**src/rtl/fifo_pkg.sv**
```systemverilog
// Shared definitions for the FIFO and the blocks that sit downstream of it
// (arbiter, demux).
// Contents:
//   DEF_ADDR_WIDTH / DEF_DATA_WIDTH  default geometry: 64 entries of 8 bits
//   DEF_AF_THRESH / DEF_AE_THRESH    default almost-full / almost-empty levels
//   count_width(depth)               bits needed to hold an occupancy of 0..depth
package fifo_pkg;

    localparam int DEF_ADDR_WIDTH = 6;
    localparam int DEF_DATA_WIDTH = 8;
    localparam int DEF_AF_THRESH  = 60;
    localparam int DEF_AE_THRESH  = 4;

    // The +1 bit is needed because a full FIFO holds exactly 'depth' entries.
    function automatic int count_width(input int depth);
        return $clog2(depth) + 1;
    endfunction

endpackage

```
**src/rtl/fifo_ram_dp.sv**
```systemverilog
// Simple dual-port memory: DEPTH x DATA_WIDTH, one write port and one read port
// with a registered output.
// Ports:
//   clk      clock; all activity on posedge
//   wr_en    write strobe
//   wr_addr  write address
//   wr_data  write data
//   rd_en    read strobe; rd_data only updates when this is high
//   rd_addr  read address
//   rd_data  registered read data
// A read and a write to the same address in one cycle returns the old contents
// (read-before-write). The array and the output register have no reset, so the
// memory maps onto block RAM.
module fifo_ram_dp #(
    parameter int ADDR_WIDTH = 6,
    parameter int DATA_WIDTH = 8
) (
    input  logic                  clk,
    input  logic                  wr_en,
    input  logic [ADDR_WIDTH-1:0] wr_addr,
    input  logic [DATA_WIDTH-1:0] wr_data,
    input  logic                  rd_en,
    input  logic [ADDR_WIDTH-1:0] rd_addr,
    output logic [DATA_WIDTH-1:0] rd_data
);

    localparam int DEPTH = 1 << ADDR_WIDTH;

    logic [DATA_WIDTH-1:0] mem [DEPTH];
    logic [DATA_WIDTH-1:0] rd_data_reg;

    // Both assignments are non-blocking, so a colliding read samples the
    // entry before this cycle's write lands.
    always_ff @(posedge clk) begin
        if (wr_en) begin
            mem[wr_addr] <= wr_data;
        end
        if (rd_en) begin
            rd_data_reg <= mem[rd_addr];
        end
    end

    assign rd_data = rd_data_reg;

endmodule

```
**src/rtl/fifo_mem_param.sv**
```systemverilog
// Synchronous FIFO built on fifo_ram_dp. It manages its own pointers, occupancy
// count, status flags and sticky error flags.
// Ports:
//   clk           clock; all logic on posedge
//   reset         asynchronous, active-high; clears all state except the memory
//   wr_en         write request
//   rd_en         read request
//   err_clr       synchronous clear of overflow/underflow
//   data_in       write data
//   data_out      read data, one cycle after an accepted read; holds otherwise
//   data_valid    data_out holds the entry popped on the previous cycle
//   full          count == DEPTH
//   empty         count == 0
//   almost_full   count >= AF_THRESH
//   almost_empty  count <= AE_THRESH
//   fifo_count    occupancy, 0..DEPTH
//   overflow      sticky: a write was rejected
//   underflow     sticky: a read was rejected
module fifo_mem_param
    import fifo_pkg::*;
#(
    parameter int ADDR_WIDTH = DEF_ADDR_WIDTH,
    parameter int DATA_WIDTH = DEF_DATA_WIDTH,
    parameter int AF_THRESH  = DEF_AF_THRESH,
    parameter int AE_THRESH  = DEF_AE_THRESH
) (
    input  logic                  clk,
    input  logic                  reset,
    input  logic                  wr_en,
    input  logic                  rd_en,
    input  logic                  err_clr,
    input  logic [DATA_WIDTH-1:0] data_in,
    output logic [DATA_WIDTH-1:0] data_out,
    output logic                  data_valid,
    output logic                  full,
    output logic                  empty,
    output logic                  almost_full,
    output logic                  almost_empty,
    output logic [ADDR_WIDTH:0]   fifo_count,
    output logic                  overflow,
    output logic                  underflow
);

    localparam int DEPTH = 1 << ADDR_WIDTH;
    localparam int CW    = count_width(DEPTH);

    localparam logic [CW-1:0] DEPTH_C = CW'(DEPTH);
    localparam logic [CW-1:0] AF_C    = CW'(AF_THRESH);
    localparam logic [CW-1:0] AE_C    = CW'(AE_THRESH);

    logic [ADDR_WIDTH-1:0] wr_ptr_reg;
    logic [ADDR_WIDTH-1:0] rd_ptr_reg;
    logic [CW-1:0]         count_reg;
    logic [CW-1:0]         count_next;
    logic                  data_valid_reg;
    logic                  has_data_reg;
    logic                  overflow_reg;
    logic                  underflow_reg;
    logic [DATA_WIDTH-1:0] ram_rd_data;

    logic wr_acc;
    logic rd_acc;

    // A full FIFO can still take a write when a read frees a slot in the same
    // cycle. An empty FIFO never forwards a same-cycle write to the read side.
    assign rd_acc = rd_en & ~empty;
    assign wr_acc = wr_en & (~full | rd_acc);

    always_comb begin
        count_next = count_reg;
        if (wr_acc && !rd_acc) begin
            count_next = count_reg + CW'(1);
        end else if (rd_acc && !wr_acc) begin
            count_next = count_reg - CW'(1);
        end
    end

    always_ff @(posedge clk or posedge reset) begin
        if (reset) begin
            wr_ptr_reg     <= '0;
            rd_ptr_reg     <= '0;
            count_reg      <= '0;
            data_valid_reg <= 1'b0;
            has_data_reg   <= 1'b0;
            overflow_reg   <= 1'b0;
            underflow_reg  <= 1'b0;
        end else begin
            count_reg      <= count_next;
            data_valid_reg <= rd_acc;
            has_data_reg   <= has_data_reg | rd_acc;
            // Pointers wrap naturally at DEPTH.
            if (wr_acc) begin
                wr_ptr_reg <= wr_ptr_reg + ADDR_WIDTH'(1);
            end
            if (rd_acc) begin
                rd_ptr_reg <= rd_ptr_reg + ADDR_WIDTH'(1);
            end
            // A new error in the same cycle as err_clr keeps the flag set.
            overflow_reg  <= (overflow_reg  & ~err_clr) | (wr_en & ~wr_acc);
            underflow_reg <= (underflow_reg & ~err_clr) | (rd_en & ~rd_acc);
        end
    end

    fifo_ram_dp #(
        .ADDR_WIDTH (ADDR_WIDTH),
        .DATA_WIDTH (DATA_WIDTH)
    ) u_ram (
        .clk     (clk),
        .wr_en   (wr_acc),
        .wr_addr (wr_ptr_reg),
        .wr_data (data_in),
        .rd_en   (rd_acc),
        .rd_addr (rd_ptr_reg),
        .rd_data (ram_rd_data)
    );

    // The RAM output register has no reset. It is gated to zero until the
    // first read after reset, so data_out reads 0 right away when reset is
    // asserted and still holds its last value between reads.
    assign data_out     = has_data_reg ? ram_rd_data : '0;
    assign data_valid   = data_valid_reg;

    assign full         = (count_reg == DEPTH_C);
    assign empty        = (count_reg == '0);
    assign almost_full  = (count_reg >= AF_C);
    assign almost_empty = (count_reg <= AE_C);
    assign fifo_count   = count_reg;
    assign overflow     = overflow_reg;
    assign underflow    = underflow_reg;

endmodule

```
**config.mk**
```make
export PLATFORM = asap7
export DESIGN_NAME = fifo_mem_param
export DESIGN_NICKNAME = d
export VERILOG_FILES = /design/src/rtl/fifo_pkg.sv /design/src/rtl/fifo_ram_dp.sv /design/src/rtl/fifo_mem_param.sv
export SDC_FILE = /design/constraint.sdc
export NUM_CORES = 1
export LEC_CHECK = 0
export ABC_CLOCK_PERIOD_IN_PS = 410
export BUFFER_PORTS_ARGS = -buffer_cell BUFx3_ASAP7_75t_R
export CELL_PAD_IN_SITES_DETAIL_PLACEMENT = 2
export CELL_PAD_IN_SITES_GLOBAL_PLACEMENT = 2
export CORE_ASPECT_RATIO = 1.2
export CORE_MARGIN = 1
export CORE_UTILIZATION = 47
export CORNER = BC
export CTS_BUF_LIST = BUFx4_ASAP7_75t_R
export CTS_CLUSTER_DIAMETER = 30
export DETAILED_ROUTE_END_ITERATION = 16
export HOLD_SLACK_MARGIN = 8.0
export PLACE_DENSITY = 0.94
export SYNTH_ARGS = -nofsm -noshare
export SYNTH_HDL_FRONTEND = slang
export SYNTH_SLANG_ARGS = --single-unit
```
**constraint.sdc**
```tcl
# times in ps, capacitances in fF
create_clock -name clk -period 410 [get_ports clk]
set_input_delay 41 -clock clk [delete_from_list [all_inputs] [get_ports clk]]
set_output_delay 41 -clock clk [all_outputs]
set_load 2 [all_outputs]
```
==> results_dict.tcl <==
set metrics [dict create \
    outcome "completed" \
    path_max_fanout 28 \
    die_h_um 33.3 \
    core-area_um2 808 \
    tightest_slew_ps 243 \
    die_area_um2 936 \
    grt_pass1_wl_um 14700 \
    maxCapViolations 0 \
    routed_wl_um 9710 \
    path_clk_slew_ps 15 \
    grt_pass1_vias 26044 \
    crit_arrival_ps 419 \
    cts_root_buf "BUFx4" \
    setup-violations-final 0 \
    leakage_nw 239 \
    insertedDiodeCount 0 \
    ys_warn_count 1 \
    cts_buffers 91 \
    cp_data_required_time_ps 482 \
    place_ws_ps 73.1 \
    area_delta_synth_final_pct 2.38 \
    drt-initial-drc-count 682 \
    dpl.hpwl_um 5950 \
    dr.pass1.iters 4 \
    grt_usage_pct 12.3 \
    drive_gt1_share_pct 30.3 \
    via_per_inst 8.16 \
    slew_violations 0 \
    wire_per_inst_um 2.96 \
    insertion_delay_ps 83 \
    rsz0062_at_grt "false" \
    largest_reg_flops 512 \
    endpoint_kind "flop" \
    cts.path.max_buffers 3 \
    globalplace.congestion 0.574 \
    postCtsSetupBuffers 0 \
    place_inst 3117 \
    stdcell_count 3278 \
    die_w_um 28.1 \
    p_per_area_mw_per_mm2 27400 \
    gr-total-overflow 0 \
    cts.sinks 543 \
    cp-start-kind "flop" \
    start_util_pct 47.5 \
    hold_viol_final 0 \
    drcViolationCount 0 \
    worst_slack_ps 63.3 \
    ys_seq_elements 543 \
    post_cts_resized 0 \
    finalCritPeriodShare_pct 84.6 \
    ios 35 \
    worstSetupPathType "flop to flop" \
    avgSynthCellArea_um2 0.128 \
    skew_ps 6.44 \
    peakVddDrop_mv 7.08 \
    nets 2948 \
    fin_crit_ps 347 \
    worst_hold_path_type "primary input to flop" \
    placement_rows 115 \
    hold_buffers 12 \
    vias 26735 \
    drtAntennaViolNets 0 \
    grt_start_max_net_pins 101 \
    netlist_area_um2 384 \
    timing.fmax_ghz 2.88 \
    synth_cell_type_count 38 \
    portBuffers 34 \
    tns_ps 0 \
    syn_inst 2997 \
    yosysSeqAreaShare_pct 41.8 \
    htree_levels 3 \
    slew_headroom_pct 24.2 \
    cts_tree "built" \
]
==> through the flow <==
step / hold WS, ps / area [µm²] / power, mW / util, %
global placement: 44.4 / 378 / 9.10 / 46.7
detailed placement: 44.4 / 378 / 9.24 / 46.7
finish: 15.5 / 393 / 10.8 / 48.6
floorplan: 43.4 / 385 / 8.72 / -
global route: 9.89 / 393 / 11.1 / 48.6
CTS: 9.06 / 393 / 10.8 / 48.6
==> Yosys cell counts <==
master	n	area, µm²
OR3x1	6	0.525
AND4x2	1	0.117
AND2x2	6	0.525
BUFx3	64	5.60
AO21x2	1	0.102
INVx3	2	0.146
NAND2x1	479	41.9
OA21x2	453	46.2
DFFHQNx1	520	152
AO21x1	366	32.0
AO221x1	64	9.33
BUFx4f	15	1.75
OR4x1	15	1.53
DFFASRHQNx1	23	8.72
OAI21x1	1	0.117
NOR2x1	141	12.3
AND4x1	4	0.408
FAx1	1	0.204
BUFx6f	17	2.48
BUFx2	175	12.8
OA221x2	24	5.60
AO32x1	2	0.233
INVx1	281	12.3
OR3x2	1	0.102
AND5x1	1	0.117
AOI21x1	2	0.233
AND5x2	3	0.875
AND3x1	142	12.4
OR5x1	9	1.05
BUFx12f	4	1.05
NAND3x2	1	0.292
OR2x2	2	0.175
XNOR2x1	4	0.700
OA22x2	8	1.17
NAND2x2	10	1.46
XNOR2x2	12	1.92
OA211x2	136	15.9
TIEHIx1	1	0.0437
==> worst paths after layout <==
check                              endpoint              from  cells after the start  slack [ps]
setup / recovery           u_ram.mem[43][4]     fifo_count[2]                      8          63
min in group asynchronous         underflow             reset                      4          18
hold reg to reg            u_ram.mem[17][7]  u_ram.mem[17][7]                      2          45
setup reg to reg           u_ram.mem[43][4]     fifo_count[2]                      8          63
max in group asynchronous     rd_ptr_reg[1]             reset                      4         356
hold / removal             u_ram.mem[24][3]        data_in[3]                      2          16
==> routing by layer <==
layer / up-vias / wire length, µm / GRT usage, %
M7: - / 1 / 0
M6: 2 / 1 / 0
M5: 4 / 242 / 2.72
M4: 199 / 809 / 2.22
M3: 1270 / 5160 / 27.5
M2: 15324 / 3500 / 26.8
M1: 9936 / - / -
==> final cells by class <==
cell class | instances | area (µm²)
fill | 5045 | 415
multi-input combinational | 1895 | 188
sequential | 543 | 160
clock buffer | 134 | 13.7
inverter | 283 | 12.4
timing repair buffer | 97 | 8.78
tap | 288 | 8.40
tie | 23 | 1.01
clock inverter | 15 | 0.948
==> where the power goes <==
group          switching (mW)  total [mW]  internal, mW
sequential              0.613        4.22          3.60
clock                   0.744        1.53         0.781
combinational            2.46        5.05          2.59
==> critical path, cell delays in order (launching register included) <==
cell,delay (ps)
DFFASRHQNx1,72
NAND2x1,28
OR5x1,47
AND3x1,57
BUFx3,39
NAND2x1,10
BUFx3,27
NAND2x1,12
OA21x2,17
==> kinds of logic (layout without fill, tap and decap cells) <==
| kind of cell | count (synthesis) | in the layout | synth area share (%) |
|---|---|---|---|
| adders and majority gates | 1 | 1 | 0.0532 |
| buffers and inverters | 558 | 529 | 9.39 |
| xor gates and xnor gates | 16 | 16 | 0.683 |
| DFF | 543 | 543 | 41.8 |
| other | 1 | 23 | 0.0114 |
| and+or+nand+nor | 821 | 821 | 19.2 |
| AOI/OAI and AO/OA | 1057 | 1057 | 28.9 |
==> layout by cell type (no fill, tap or decap), types with 2 or more instances in the layout <==
cell type	instances
AND5x2	3
NAND2x1	479
BUFx4	134
OR4x1	15
OR2x2	2
OR3x1	6
OA221x2	24
NOR2x1	141
DFFHQNx1	520
INVx3	4
AND4x1	4
AND3x1	142
OA22x2	8
AO32x1	2
AOI21x1	2
AND2x2	6
AO221x1	64
DFFASRHQNx1	23
INVx1	281
BUFx3	77
INVx2	12
BUFx6f	8
XNOR2x2	12
XNOR2x1	4
AO21x1	366
OA211x2	136
OA21x2	453
TIEHIx1	23
BUFx2	12
NAND2x2	10
OR5x1	9
No activity file was read; power rests on OpenSTA's default activity.
